<file path="src/rtl/tri_arb_pkg.sv">
// Shared definitions for the tri-state bus arbiter: FSM state type and
// default parameter values.
package tri_arb_pkg;

    typedef enum logic [1:0] {
        IDLE = 2'd0,
        OWN  = 2'd1,
        TURN = 2'd2
    } arb_state_e;

    localparam int DEF_NREQ      = 4;
    localparam int DEF_W         = 8;
    localparam int DEF_TA_CYCLES = 1;
    localparam int DEF_MAX_HOLD  = 4;

endpackage : tri_arb_pkg

</file>
<file path="src/rtl/rr_pick.sv">
// Combinational round-robin picker: first asserted request at or after ptr_i,
// wrapping from NREQ-1 back to 0.
module rr_pick #(
    parameter int NREQ = 4,
    parameter int PW   = 2
) (
    input  logic [NREQ-1:0] req_i,
    input  logic [PW-1:0]   ptr_i,
    output logic [NREQ-1:0] gnt_o,
    output logic            valid_o
);

    logic [NREQ-1:0] rot_req;
    logic [NREQ-1:0] rot_first;
    logic            found;

    // Rotate so ptr_i lands on bit 0, take the lowest set bit, rotate back.
    always_comb begin
        rot_req   = NREQ'({req_i, req_i} >> ptr_i);
        rot_first = '0;
        found     = 1'b0;
        for (int i = 0; i < NREQ; i++) begin
            if (!found && rot_req[i]) begin
                rot_first[i] = 1'b1;
                found        = 1'b1;
            end
        end
        gnt_o   = NREQ'(({rot_first, rot_first} << ptr_i) >> NREQ);
        valid_o = found;
    end

endmodule : rr_pick

</file>
<file path="src/rtl/tri_bus_arbiter.sv">
// Round-robin owner selection for a shared tri-state bus with bounded hold
// time and a fixed all-drivers-off turnaround between owners.
module tri_bus_arbiter
    import tri_arb_pkg::*;
#(
    parameter int NREQ      = DEF_NREQ,
    parameter int W         = DEF_W,
    parameter int TA_CYCLES = DEF_TA_CYCLES,
    parameter int MAX_HOLD  = DEF_MAX_HOLD
) (
    input  logic              clk,
    input  logic              rst_n,
    input  logic [NREQ-1:0]   req,
    input  logic [NREQ*W-1:0] data_in,
    output logic [NREQ-1:0]   oe,
    output logic [NREQ-1:0]   grant,
    output logic [W-1:0]      bus_data,
    output logic              bus_z
);

    localparam int PW = (NREQ > 1) ? $clog2(NREQ) : 1;

    arb_state_e      state_q;
    logic [NREQ-1:0] oe_q;
    logic [PW-1:0]   ptr_q;
    logic [7:0]      hold_cnt_q;
    logic [2:0]      turn_cnt_q;

    logic [NREQ-1:0] pick_gnt;
    logic            pick_valid;
    logic [PW-1:0]   pick_idx;
    logic [PW-1:0]   ptr_d;
    logic            owner_req;
    logic            others_req;
    logic            hold_full;
    logic            turn_last;

    rr_pick #(
        .NREQ (NREQ),
        .PW   (PW)
    ) u_pick (
        .req_i   (req),
        .ptr_i   (ptr_q),
        .gnt_o   (pick_gnt),
        .valid_o (pick_valid)
    );

    // NOTE: every variable written here gets a default first, so no latch is inferred.
    always_comb begin
        pick_idx = '0;
        for (int i = 0; i < NREQ; i++) begin
            if (pick_gnt[i]) pick_idx = PW'(i);
        end
        ptr_d      = (pick_idx == PW'(NREQ - 1)) ? '0 : pick_idx + 1'b1;
        owner_req  = |(req & oe_q);
        others_req = |(req & ~oe_q);
        hold_full  = (hold_cnt_q == 8'(MAX_HOLD));
        turn_last  = (turn_cnt_q <= 3'd1);
    end

    // NOTE: state uses non-blocking assignments; the async reset clears every
    // register, which is what drops the enables without waiting for clk.
    always_ff @(posedge clk or negedge rst_n) begin
        if (!rst_n) begin
            state_q    <= IDLE;
            oe_q       <= '0;
            ptr_q      <= '0;
            hold_cnt_q <= '0;
            turn_cnt_q <= '0;
        end else begin
            case (state_q)
                IDLE: begin
                    if (pick_valid) begin
                        state_q    <= OWN;
                        oe_q       <= pick_gnt;
                        ptr_q      <= ptr_d;
                        hold_cnt_q <= 8'd1;
                    end
                end
                OWN: begin
                    if (!owner_req || (hold_full && others_req)) begin
                        state_q    <= TURN;
                        oe_q       <= '0;
                        hold_cnt_q <= '0;
                        turn_cnt_q <= 3'(TA_CYCLES);
                    end else if (!hold_full) begin
                        hold_cnt_q <= hold_cnt_q + 8'd1;
                    end
                end
                TURN: begin
                    if (!turn_last) begin
                        turn_cnt_q <= turn_cnt_q - 3'd1;
                    end else begin
                        turn_cnt_q <= '0;
                        if (pick_valid) begin
                            state_q    <= OWN;
                            oe_q       <= pick_gnt;
                            ptr_q      <= ptr_d;
                            hold_cnt_q <= 8'd1;
                        end else begin
                            state_q <= IDLE;
                        end
                    end
                end
                default: begin
                    state_q <= IDLE;
                    oe_q    <= '0;
                end
            endcase
        end
    end

    // oe_q is one-hot-or-zero, so at most one slice is selected.
    always_comb begin
        bus_data = '0;
        for (int i = 0; i < NREQ; i++) begin
            if (oe_q[i]) bus_data = data_in[i*W +: W];
        end
    end

    assign oe    = oe_q;
    assign grant = oe_q;
    assign bus_z = ~|oe_q;

endmodule : tri_bus_arbiter

</file>
<file path="config.mk">
export PLATFORM = ihp-sg13g2
export DESIGN_NAME = tri_bus_arbiter
export DESIGN_NICKNAME = d
export VERILOG_FILES = /design/src/rtl/tri_arb_pkg.sv /design/src/rtl/rr_pick.sv /design/src/rtl/tri_bus_arbiter.sv
export SDC_FILE = /design/constraint.sdc
export NUM_CORES = 1
export LEC_CHECK = 0
export BUFFER_PORTS_ARGS = -buffer_cell sg13g2_buf_1
export CAP_MARGIN = 20
export CORE_MARGIN = 17
export CORE_UTILIZATION = 25
export CTS_BUF_LIST = sg13g2_buf_4 sg13g2_buf_8
export DETAILED_ROUTE_END_ITERATION = 7
export HOLD_SLACK_MARGIN = 0.1
export PLACE_DENSITY = 0.44
export SLEW_MARGIN = 20
export SYNTH_ARGS = -nofsm -noshare
export SYNTH_HDL_FRONTEND = slang
export SYNTH_HIERARCHICAL = 1
export SYNTH_SLANG_ARGS = --single-unit
</file>
<file path="constraint.sdc">
create_clock -name clk -period 1.25 [get_ports clk]
set_input_delay 0.25 -clock clk [delete_from_list [all_inputs] [get_ports clk]]
set_output_delay 0.25 -clock clk [all_outputs]
set_load 0.005 [all_outputs]
</file>
After elaboration in Yosys (flattened, before gate mapping):

Index checks and enable logic that the tools add are counted.

* add/subtract/negate cells: 3
* bitwise gates (word level): 3
* multiplexer cells: 35
* order comparisons: 1
* equality and inequality tests: 8
* shift-type cells: 2
* multipliers: 0
* reduce and logical (&&, ||, !) cells: 22
* divide/modulo/power cells: 0

Operators with widths (number)
* 8-bit 2-to-1 mux: 8
* 8-bit one-hot mux with 3 select lines: 1
* 2-bit 2-to-1 mux: 8
* 4-bit 2-to-1 mux: 3
* 4-bit one-hot mux with 3 select lines: 1
* 4-bit OR reduction: 3
* 1-bit 2-to-1 mux: 9
* 8-bit by 1-bit adder with 8-bit output (second input constant): 1
* 4-bit AND: 2
* 8-bit by 3-bit equality test with 1-bit output (second input constant): 1
* 8-bit by 2-bit left shift with 8-bit output: 1
* 8-bit by 2-bit right shift with 4-bit output: 1
* 3-bit 2-to-1 mux: 2
* 2-bit != test (second input constant): 3
* 2-bit one-hot mux with 3 select lines: 1
* 3-bit one-hot mux with 2 select lines: 1
* 2-bit AND reduction: 3
* 3-bit AND reduction: 2
* 1-bit logical NOT: 5
* 2-bit equality test (second input constant): 2
* 1-bit logical AND: 4
* 4-bit inverter: 1
* 2-bit one-hot mux with 2 select lines: 1
* 2-bit nonzero test: 2
* 8 further kinds: 8

* logic and storage cells: 79
* input bits: 38
* bits in latches: 0
* register bits: 19
* memory bits (writable): 0
* bits in read-only memories: 0
* memories: 0
* output and inout port bits: 17

Logic depth before layout (Yosys ltp):

Gate-level depths: netlist of run 1.

* depth in word-level cells: 20
* depth in mapped cells: 9
* mapped depth without buffers: 7

Cells and area by module:

Netlist of run 1, hierarchy kept.

By module, submodules not included
* tri_bus_arbiter: instances 1, sequential area each 930.8 um^2, cells an instance 179, area each 2425.3 um^2
* rr_pick: instances 1, sequential area each 0.0 um^2, cells an instance 23, area each 190.5 um^2

Worst setup path before layout of run 1:

Ideal clock, no wire load.

* kind: input -> register
* from: input req[2]
* to: register hold_cnt_q[6]
* buffers on the path: 2
* cell stages on the path: 9
* data arrival time: 1059 ps
* setup time: 123 ps
* setup slack: 67 ps
* data required time: 1127 ps
* cell sequence: inv_1 -> nand4_1 -> buf_1 -> or2_1 -> nand3_1 -> buf_1 -> nor2b_1 -> a22oi_1 -> o21ai_1

* word-level cells in the longest chain between the ends: 14
* elaborated cells between the ends (all ways): 24
* those cells by class: 1 x eq/ne; 1 x shift; 8 x mux; 2 x bitwise; 12 x reduce/logical

Ends and longest elaborated chain
* start: declaration: RTL line tri_bus_arbiter.sv:13 `input logic [NREQ-1:0] req,`
* 8-bit by 2-bit right shift with 4-bit output *: RTL line rr_pick.sv:19 `rot_req = NREQ'({req_i, req_i} >> ptr_i);`
* 1-bit 2-to-1 mux: RTL line rr_pick.sv:23 `if (!found && rot_req[i]) begin`
* 1-bit logical NOT: RTL line rr_pick.sv:23
* 1-bit logical AND: RTL line rr_pick.sv:23
* 1-bit 2-to-1 mux: RTL line rr_pick.sv:23
* 1-bit logical NOT: RTL line rr_pick.sv:23
* 1-bit logical AND: RTL line rr_pick.sv:23
* 1-bit 2-to-1 mux: RTL line rr_pick.sv:23
* 1-bit logical NOT: RTL line rr_pick.sv:23
* 1-bit logical AND: RTL line rr_pick.sv:23
* 1-bit 2-to-1 mux *: RTL line rr_pick.sv:23
* named net pick_valid: RTL line tri_bus_arbiter.sv:30 `logic pick_valid;`
* 8-bit 2-to-1 mux *
* 8-bit 2-to-1 mux
* 8-bit one-hot mux with 3 select lines *: RTL line tri_bus_arbiter.sv:71 `case (state_q)`
* end signal: assignment: RTL line tri_bus_arbiter.sv:87 `hold_cnt_q <= hold_cnt_q + 8'd1;`
* end: declaration: RTL line tri_bus_arbiter.sv:26 `logic [7:0] hold_cnt_q;`

Mark *: on every way through the listed nets, which the timed path passes. The rest lies on a longest branch. The select of a mux whose other input is x is not followed.
A chain may end at the register's enable or synchronous reset.

Final worst setup path of run 1:

* from: register oe_q[0], in the netlist grant[0]
* to: output bus_data[1]

* word-level cells in the longest chain between the ends: 4

Ends and longest elaborated chain
* start: declaration: RTL line tri_bus_arbiter.sv:24 `logic [NREQ-1:0] oe_q;`
* start signal: assignment: RTL line tri_bus_arbiter.sv:75 `oe_q <= pick_gnt;`
* start signal: assignment: RTL line tri_bus_arbiter.sv:97 `oe_q <= pick_gnt;`
* 8-bit 2-to-1 mux (4 in series): RTL line tri_bus_arbiter.sv:117 `if (oe_q[i]) bus_data = data_in[i*W +: W];`
* end: declaration: RTL line tri_bus_arbiter.sv:17 `output logic [W-1:0] bus_data,`

Every way passes these cells.

==> results of run 1 <==
## worst max-delay path, stage by stage, from the launching register on
cell	delay [ns]
dfrbpq_2	0.19
nor2b_2	0.11
buf_8	0.09
a22oi_1	0.06
nor2_1	0.06
a21oi_1	0.04
o21ai_1	0.10
buf_2	0.10
## registers in the layout (all words and copies together) (netlist names)
name	count
turn_cnt_q	3
ptr_q	2
grant	4
hold_cnt_q	8
state_q	2
## final timing paths
kind / start / endpoint / slack (ns) / depth (start not counted)
max: grant[0]$_DFFE_PN0P_ / bus_data[1] / 0.07 / 7
min: turn_cnt_q[2]$_DFFE_PN0P_ / turn_cnt_q[2]$_DFFE_PN0P_ / 0.31 / 2
max reg2reg: hold_cnt_q[5]$_DFFE_PN0P_ / hold_cnt_q[6]$_DFFE_PN0P_ / 0.12 / 6
min reg2reg: turn_cnt_q[2]$_DFFE_PN0P_ / turn_cnt_q[2]$_DFFE_PN0P_ / 0.31 / 2
max in group asynchronous: rst_n / hold_cnt_q[2]$_DFFE_PN0P_ / 0.71 / 2
min in group asynchronous: rst_n / grant[1]$_DFFE_PN0P_ / 0.34 / 1
## Yosys cell counts
cell type	instances
and2_1	2
nor3_1	3
mux2_2	3
and3_1	1
inv_1	8
nand4_1	3
or2_1	2
nor2b_1	11
nand3_1	10
nand2_1	23
buf_4	1
nand2b_1	8
a21o_1	7
nor2_1	17
nor2b_2	1
a21oi_2	1
nor4_1	1
a22oi_1	15
nor4_2	2
buf_1	11
o21ai_1	31
and4_1	1
a21oi_1	18
nand3b_1	1
nand2_2	1
dfrbpq_1	19
buf_2	1
## power breakdown
part	internal (W)	total, W	switching, W
combinational	0.000444	0.000966	0.000522
sequential	0.00102	0.00113	0.000111
clock	0.000150	0.000296	0.000146
## through the flow
step	utilization [%]	hold slack, ns	std cells
global route	33.2	0.338	289
CTS	32.7	0.311	285
floorplan	-	0.277	202
global placement	31.8	0.304	279
finish	33.2	0.308	289
detailed placement	31.8	0.297	279
## final cells by class
class                           instances  share of cell area (%)
Sequential cell                        19                    28.1
Timing Repair Buffer                   94                    21.8
Clock inverter                          1                   0.164
Inverter                                8                    1.31
Multi-Input combinational cell        162                    46.4
Clock buffer                            5                    2.18
## timing repair
item	CTS	global route
setup buffers	0	4
setup endpoints to repair	8	15
gates resized for setup	5	7
pin swaps	0	3
## routing by layer
layer   wire, um  share of wire (%)  vias up  GRT usage (%)
Metal3      2940                 46       11           7.70
Metal4        37               0.58        2              0
Metal1         -                  -      899              -
Metal5         1              0.016        -              0
Metal2      3380                 53      743           11.5
## cells by family after synthesis
family	after synthesis	share of synthesized area (%)
compound gates	72	27.2
buf+inv	21	5.62
flops	19	35.6
mux	3	2.29
simple gates	87	29.3
==> flow_metrics.env, run 1 <==
export IMPL_status="finished, final reports clean"
export IMPL_critPathKind="reg -> out"
export IMPL_ir_worst_vdd_uv=5570
export IMPL_fin_crit_ns=1.18
export IMPL_path_clk_slew_ns=0.04
export IMPL_start_util_pct=26.2
export IMPL_antenna_found_initial=0
export IMPL_dpl_hpwl_mm=5.18
export IMPL_synth_nets=240
export IMPL_drive_gt1_share_pct=9.69
export IMPL_dieArea_mm2=0.0186
export IMPL_netlist_area_leader_share_pct=35.6
export IMPL_grt_pass1_wl_mm=9.92
export IMPL_pre_cts_ws_ns=0.0138
export IMPL_yosysWarnings=4
export IMPL_drv_fanout=0
export IMPL_core_area_mm2=0.0100
export IMPL_placed_cell_area_mm2=0.00318
export IMPL_rsz0062_at_grt="true"
export IMPL_multi_input_area_mm2=0.00154
export IMPL_antennaDiodeCount=0
export IMPL_ys_ff_latch=19
export IMPL_cts_sinks=19
export IMPL_nWellTaps=0
export IMPL_total_power_w=0.00239
export IMPL_cts_buffer_depth=2
export IMPL_yosysTopAreaCell="dfrbpq_1"
export IMPL_finalWirelength_mm=6.35
export IMPL_final_cell_mix="82 x buf_1, 31 x o21ai_1, 23 x nand2_1, 18 x a21oi_1"
export IMPL_ff_latch_area_um2=934
export IMPL_crit_required_ns=1.00
export IMPL_cap_violations=0
export IMPL_synth_area_per_cell_um2=13.0
export IMPL_nFillCells=701
export IMPL_grt_max_degree=9
export IMPL_hold_class="reg -> reg"
export IMPL_ios=55
export IMPL_ant_nets=0
export IMPL_fmax_mhz=844
export IMPL_io_buffer_count=54
export IMPL_synthCells=202
export IMPL_post_drt_wl_per_cell_um=22.0
export IMPL_slew_violations=0
export IMPL_via_count=1655
export IMPL_hold_viol_final=0
export IMPL_grt_pass1_vias=1658
export IMPL_fin_crit_sh_pct=94.7
export IMPL_ys_seq_area_share_pct=35.6
export IMPL_synthTopCellsByArea="dfrbpq_1 36%, o21ai_1 11%, nand2_1 6.4%"
export IMPL_worst_slack_ns=0.0658
export IMPL_cts_buffers=5
export IMPL_setup_viol=0
export IMPL_rows=26
export IMPL_cp_max_fo=8
export IMPL_start_kind="register"
export IMPL_grt_total_usage_pct=4.69
export IMPL_stdcell_area_mm2=0.00332
export IMPL_die_h_um=136
export IMPL_drt_pass1_iter_count=4
export IMPL_syn_area_mm2=0.00262
export IMPL_ys_types=27
export IMPL_gp_congestion=0.445
export IMPL_p_per_area_mw_per_mm2=719
export IMPL_postCtsHoldBufs=0
export IMPL_tightest_slew_ns=0.365
export IMPL_drt_iter0_markers=94
export IMPL_htreeDepth=2
export IMPL_syn_to_final_growth_pct=27.0
export IMPL_cts_root_buf="buf_4"
export IMPL_vias_per_cell=5.73
export IMPL_finalClockSkew_ns=0.00331
export IMPL_fin_nets=328
export IMPL_die_x_um=136
export IMPL_final_common_cell="buf_1"
export IMPL_cts_tree="done"
export IMPL_arrival_ns=0.93
export IMPL_relSlewSlack_pct=85.4
export IMPL_worstSetupEndpointType="output pin"
export IMPL_overflow=0
export IMPL_p_leak_nw=425
export IMPL_drc_errors=0
export IMPL_insertion_delay_ns=0.19
export IMPL_setup_tns_ns=0
No activity file was read; power rests on OpenSTA's default activity.
==> inputs of run 2 (changes only) <==
CTS_CLUSTER_SIZE = 5   (was default)
SETUP_SLACK_MARGIN = 0.15   (was default)
==> flow_metrics.env, run 2 (same netlist as run 1, synthesis figures left out) <==
export IMPL_start_kind="register"
export IMPL_slew_violations=0
export IMPL_dieArea_mm2=0.0186
export IMPL_internal_power_w=0.00168
export IMPL_vias_per_cell=5.50
export IMPL_drv_fanout=0
export IMPL_overflow=0
export IMPL_hold_viol_final=0
export IMPL_switching_power_w=0.000794
export IMPL_nWellTaps=0
export IMPL_post_drt_wl_per_cell_um=20.9
export IMPL_swShare_pct=32.0
export IMPL_ios=55
export IMPL_nFillCells=678
export IMPL_reg2reg_from="hold_cnt_q[5]$_DFFE_PN0P_"
export IMPL_drt_iter0_markers=64
export IMPL_largest_reg_flops=8
export IMPL_htreeDepth=2
export IMPL_cts_root_buf="buf_4"
export IMPL_final_common_cell="buf_1"
export IMPL_finalClockSkew_ns=0.00314
export IMPL_placed_cell_area_mm2=0.00321
export IMPL_p_leak_nw=423
export IMPL_min_path_cells=1
export IMPL_insertion_delay_ns=0.19
export IMPL_cts_buffer_depth=2
export IMPL_cp_max_fo=8
export IMPL_antennaDiodeCount=0
export IMPL_drt_pass1_iter_count=4
export IMPL_hold_class="reg -> reg"
export IMPL_pwr_share_comb_pct=42.3
export IMPL_seqPwrFrac_pct=45.5
export IMPL_grt_max_degree=9
export IMPL_stdcell_area_mm2=0.00346
export IMPL_tightest_slew_ns=0.366
export IMPL_die_x_um=136
export IMPL_cts_sinks=19
export IMPL_ff_latch_area_um2=943
export IMPL_worstHoldStart="hold_cnt_q[7]$_DFFE_PN0P_"
export IMPL_arrival_ns=0.94
export IMPL_crit_required_ns=1.00
export IMPL_fin_nets=337
export IMPL_path_clk_slew_ns=0.04
export IMPL_syn_to_final_growth_pct=32.2
export IMPL_r2r_cells=6
export IMPL_top_register="hold_cnt_q"
export IMPL_rows=26
export IMPL_worstSetupEndpointType="output pin"
export IMPL_fmax_mhz=839
export IMPL_ir_worst_vdd_uv=4950
export IMPL_cts_tree="done"
export IMPL_final_cell_mix="83 x buf_1, 31 x o21ai_1, 22 x nand2_1, 18 x a21oi_1"
export IMPL_critPathKind="reg -> out"
export IMPL_drc_errors=0
export IMPL_setup_tns_ns=0
export IMPL_fin_crit_sh_pct=95.3
export IMPL_setup_viol=0
export IMPL_grt_pass1_vias=1737
export IMPL_via_count=1650
export IMPL_die_h_um=136
export IMPL_multi_input_area_mm2=0.00155
export IMPL_critPathLaunch="grant[0]$_DFFE_PN0P_"
export IMPL_fin_crit_ns=1.19
export IMPL_cts_buffers=5
export IMPL_io_buffer_count=54
export IMPL_rsz0062_at_grt="true"
export IMPL_crit_path_top_delay_cell="dfrbpq_2"
export IMPL_power_share_clock_pct=12.2
export IMPL_ant_nets=0
export IMPL_slowest_delay_ns=0.19
export IMPL_p_per_area_mw_per_mm2=716
export IMPL_grt_pass1_wl_mm=9.58
export IMPL_antenna_found_initial=0
export IMPL_relSlewSlack_pct=85.4
export IMPL_dpl_hpwl_mm=5.10
export IMPL_finalWirelength_mm=6.27
export IMPL_path_cells="nor2b_2 > buf_8 > a22oi_1 > nor2_1 > a21oi_1 > o21ai_1 > buf_2"
export IMPL_status="finished, final reports clean"
export IMPL_grt_total_usage_pct=4.56
export IMPL_drive_gt1_share_pct=14.7
export IMPL_r2r_setup_slack_ns=0.15
export IMPL_start_util_pct=26.2
export IMPL_gp_congestion=0.446
export IMPL_cap_violations=0
export IMPL_core_area_mm2=0.0100
[run 2: cell count changes in the layout (fill, tap and decap cells not counted), sizes merged]
cell	delta
buf	+9
inv	+2
[run 2: worst paths after layout]
check	to
max in group asynchronous	ptr_q[0]$_DFFE_PN0P_
setup / recovery	bus_data[7]
hold / removal	hold_cnt_q[7]$_DFFE_PN0P_
min in group asynchronous	grant[1]$_DFFE_PN0P_
hold reg to reg	hold_cnt_q[7]$_DFFE_PN0P_
setup reg to reg	hold_cnt_q[4]$_DFFE_PN0P_
[run 2: routing by layer]
metal	track usage [%]	routed length (um)
Metal2	10.4	3340
Metal3	8.03	2870
Metal4	0	56
Metal5	0	0
[run 2: timing repair]
item / CTS / global route
resized for setup: 10 / 16
pin swaps: 11 / 23
setup endpoints to repair: 17 / 25
setup buffers: 10 / 3
hold buffers: 0 / 0
[run 2: worst max-delay path: cells and delay by family (launching register included)]
| kind | cells | cell delay [ns] |
|---|---|---|
| AOI/OAI and AO/OA | 3 | 0.20 |
| DFF | 1 | 0.19 |
| buffers and inverters | 2 | 0.19 |
| and+or+nand+nor | 2 | 0.18 |
[run 2: per-stage QoR]
| step | hold slack, ns | worst slack [ns] | power [W] | cells | util (%) |
|---|---|---|---|---|---|
| 3_5_place_dp | 0.296 | 0.0209 | 0.00208 | 279 | 32.1 |
| 6_report | 0.313 | 0.0584 | 0.00248 | 300 | 34.6 |
| 4_1_cts | 0.309 | 0.0294 | 0.00244 | 297 | 34.0 |
| 3_3_place_gp | 0.299 | 0.0191 | 0.00210 | 279 | 32.1 |
| 2_1_floorplan | 0.277 | 0.150 | 0.00169 | 202 | - |
| 5_1_grt | 0.333 | -0.0449 | 0.00266 | 300 | 34.6 |
[run 2: layout make-up]
cell class,count,share of cell area [%]
multi-input combinational,162,44.8
inverter,8,1.26
timing repair buffer,103,24.1
sequential,19,27.3
clock inverter,3,0.472
clock buffer,5,2.10
[run 2: power groups by stage]
stage	Clock (W)	Combinational (W)	Sequential [W]
after global placement	0	0.000955	0.00115
after global routing	0.000336	0.00117	0.00115
after CTS	0.000310	0.00101	0.00113
after floorplan	0	0.000582	0.00110
final	0.000301	0.00105	0.00113
after detailed placement	0	0.000937	0.00115
==> inputs of run 3 (changes only) <==
PLACE_DENSITY = 0.45   (was 0.44)
SYNTH_HIERARCHICAL = default   (was 1)
==> flow_metrics.env, run 3 <==
export IMPL_setup_viol=0
export IMPL_stdcell_area_mm2=0.00320
export IMPL_die_x_um=133
export IMPL_fin_crit_ns=1.19
export IMPL_antenna_found_initial=0
export IMPL_drt_iter0_markers=81
export IMPL_drv_fanout=0
export IMPL_synthTopCellsByArea="dfrbpq_1 38%, o21ai_1 8.1%, a21oi_1 6.3%"
export IMPL_post_drt_wl_per_cell_um=21.6
export IMPL_drt_pass1_iter_count=4
export IMPL_synth_most_common_cell="o21ai_1"
export IMPL_grt_pass1_wl_mm=8.93
export IMPL_fin_crit_sh_pct=95.3
export IMPL_overflow=0
export IMPL_die_h_um=133
export IMPL_start_util_pct=26.3
export IMPL_hold_viol_final=0
export IMPL_arrival_ns=0.94
export IMPL_cts_root_buf="buf_4"
export IMPL_insertion_delay_ns=0.18
export IMPL_fmax_mhz=839
export IMPL_cts_buffer_depth=2
export IMPL_rsz0062_at_grt="true"
export IMPL_hold_class="reg -> reg"
export IMPL_cap_violations=0
export IMPL_largest_reg_flops=8
export IMPL_gp_congestion=0.458
export IMPL_p_leak_nw=390
export IMPL_dieArea_mm2=0.0177
export IMPL_path_clk_slew_ns=0.04
export IMPL_r2r_cells=7
export IMPL_cp_max_fo=8
export IMPL_final_cell_mix="69 x buf_1, 22 x o21ai_1, 17 x nand2_1, 17 x buf_2"
export IMPL_io_buffer_count=54
export IMPL_finalClockSkew_ns=0.00239
export IMPL_critPathKind="reg -> out"
export IMPL_drive_gt1_share_pct=19.1
export IMPL_synth_area_per_cell_um2=13.6
export IMPL_final_cells=262
export IMPL_swShare_pct=33.1
export IMPL_switching_power_w=0.000863
export IMPL_status="finished, final reports clean"
export IMPL_vias_per_cell=5.60
export IMPL_p_per_area_mw_per_mm2=814
export IMPL_syn_to_final_growth_pct=30.7
export IMPL_grt_total_usage_pct=4.44
export IMPL_finalWirelength_mm=5.67
export IMPL_nWellTaps=0
export IMPL_total_power_w=0.00260
export IMPL_ios=55
export IMPL_synthTopCellsByCount="22 x o21ai_1, 19 x dfrbpq_1, 19 x nor2_1, 18 x nand2_1, 17 x a21oi_1"
export IMPL_pwr_share_comb_pct=45.6
export IMPL_synth_nets=218
export IMPL_dpl_hpwl_mm=4.55
export IMPL_htreeDepth=2
export IMPL_relSlewSlack_pct=91.0
export IMPL_placed_cells=248
export IMPL_worstSetupEndpointType="output pin"
export IMPL_netlist_area_leader_share_pct=38.0
export IMPL_synth_main_ff_cell="dfrbpq_1"
export IMPL_start_kind="register"
export IMPL_cts_buffers=5
export IMPL_fin_nets=301
export IMPL_yosysWarnings=1
export IMPL_tightest_slew_ns=0.226
export IMPL_antennaDiodeCount=0
export IMPL_cts_sinks=19
export IMPL_ys_types=28
export IMPL_placed_cell_area_mm2=0.00292
export IMPL_core_area_mm2=0.00930
export IMPL_seqPwrFrac_pct=43.5
export IMPL_ant_nets=0
export IMPL_cts_tree="done"
export IMPL_ys_ff_latch=19
export IMPL_drc_errors=0
export IMPL_rows=25
export IMPL_ys_seq_area_share_pct=38.0
export IMPL_via_count=1466
export IMPL_ir_worst_vdd_uv=5780
export IMPL_power_share_clock_pct=10.9
export IMPL_min_path_cells=2
export IMPL_synthCells=180
export IMPL_internal_power_w=0.00174
export IMPL_slew_violations=0
export IMPL_crit_required_ns=1.00
export IMPL_syn_area_mm2=0.00245
export IMPL_final_common_cell="buf_1"
export IMPL_top_register="hold_cnt_q"
export IMPL_yosysTopAreaCell="dfrbpq_1"
export IMPL_grt_max_degree=9
export IMPL_grt_pass1_vias=1488
==> run 3: cell type report <==
class | instances | area, um2
fill | 640 | 6100
multi-input combinational | 141 | 1430
sequential | 19 | 940
timing repair buffer | 89 | 717
clock buffer | 5 | 72.6
inverter | 7 | 38.1
clock inverter | 1 | 5.44
==> run 3: cells by family after synthesis <==
family / count (synthesis) / synth area share [%]
xor gates and xnor gates: 5 / 2.96
muxes: 1 / 0.741
DFF: 19 / 38.0
AOI/OAI and AO/OA: 62 / 25.5
buffers and inverters: 20 / 6.89
and+or+nand+nor: 73 / 25.9
==> run 3: what timing repair did <==
action	in CTS	in global routing
setup endpoints to repair	25	27
gates resized for setup	17	19
setup buffers	7	1
pin swaps	20	19
gates cloned	0	0
hold buffers	0	0
==> run 3: path summary, 6_finish.rpt <==
path / from / to / slack, ns
max reg2reg: hold_cnt_q[4]$_DFFE_PN0P_ / grant[2]$_DFFE_PN0P_ / 0.07
min in group asynchronous: rst_n / turn_cnt_q[1]$_DFFE_PN0P_ / 0.38
min reg2reg: turn_cnt_q[2]$_DFFE_PN0P_ / turn_cnt_q[2]$_DFFE_PN0P_ / 0.31
max: grant[0]$_DFFE_PN0P_ / bus_data[6] / 0.06
max in group asynchronous: rst_n / state_q[0]$_DFFE_PN0P_ / 0.64
min: turn_cnt_q[2]$_DFFE_PN0P_ / turn_cnt_q[2]$_DFFE_PN0P_ / 0.31
==> run 3: per-stage QoR <==
stage	util [%]	hold WS (ns)	setup slack, ns	TNS [ns]
finish	34.4	0.307	0.0588	0
global route	34.4	0.331	-0.0509	-0.288
CTS	33.5	0.299	0.0171	0
detailed placement	31.4	0.286	-0.0270	-0.0419
global placement	31.4	0.286	-0.0123	-0.0123
floorplan	-	0.262	0.150	0
==> run 3: metal layers <==
layer	up-vias	GRT usage, %	wire length [um]	part of all wire, %
Metal5	-	0	0	0
Metal1	812	-	-	-
Metal4	0	0	5	0.088
Metal2	652	10.3	2790	49
Metal3	2	7.77	2880	51
==> run 3: power groups by stage <==
stage | sequential (W) | combinational, W | clock, W
after floorplan | 0.00113 | 0.000658 | 0
after global placement | 0.00115 | 0.00102 | 0
after detailed placement | 0.00115 | 0.00101 | 0
after CTS | 0.00113 | 0.00110 | 0.000294
after global routing | 0.00115 | 0.00134 | 0.000319
final | 0.00113 | 0.00119 | 0.000284
==> run 3: critical path, cell delays in order (launching register included) <==
cell	delay [ns]
dfrbpq_2	0.19
nor2b_2	0.11
buf_8	0.09
a22oi_1	0.05
nor2_1	0.07
a21oi_1	0.04
o21ai_1	0.10
buf_2	0.10
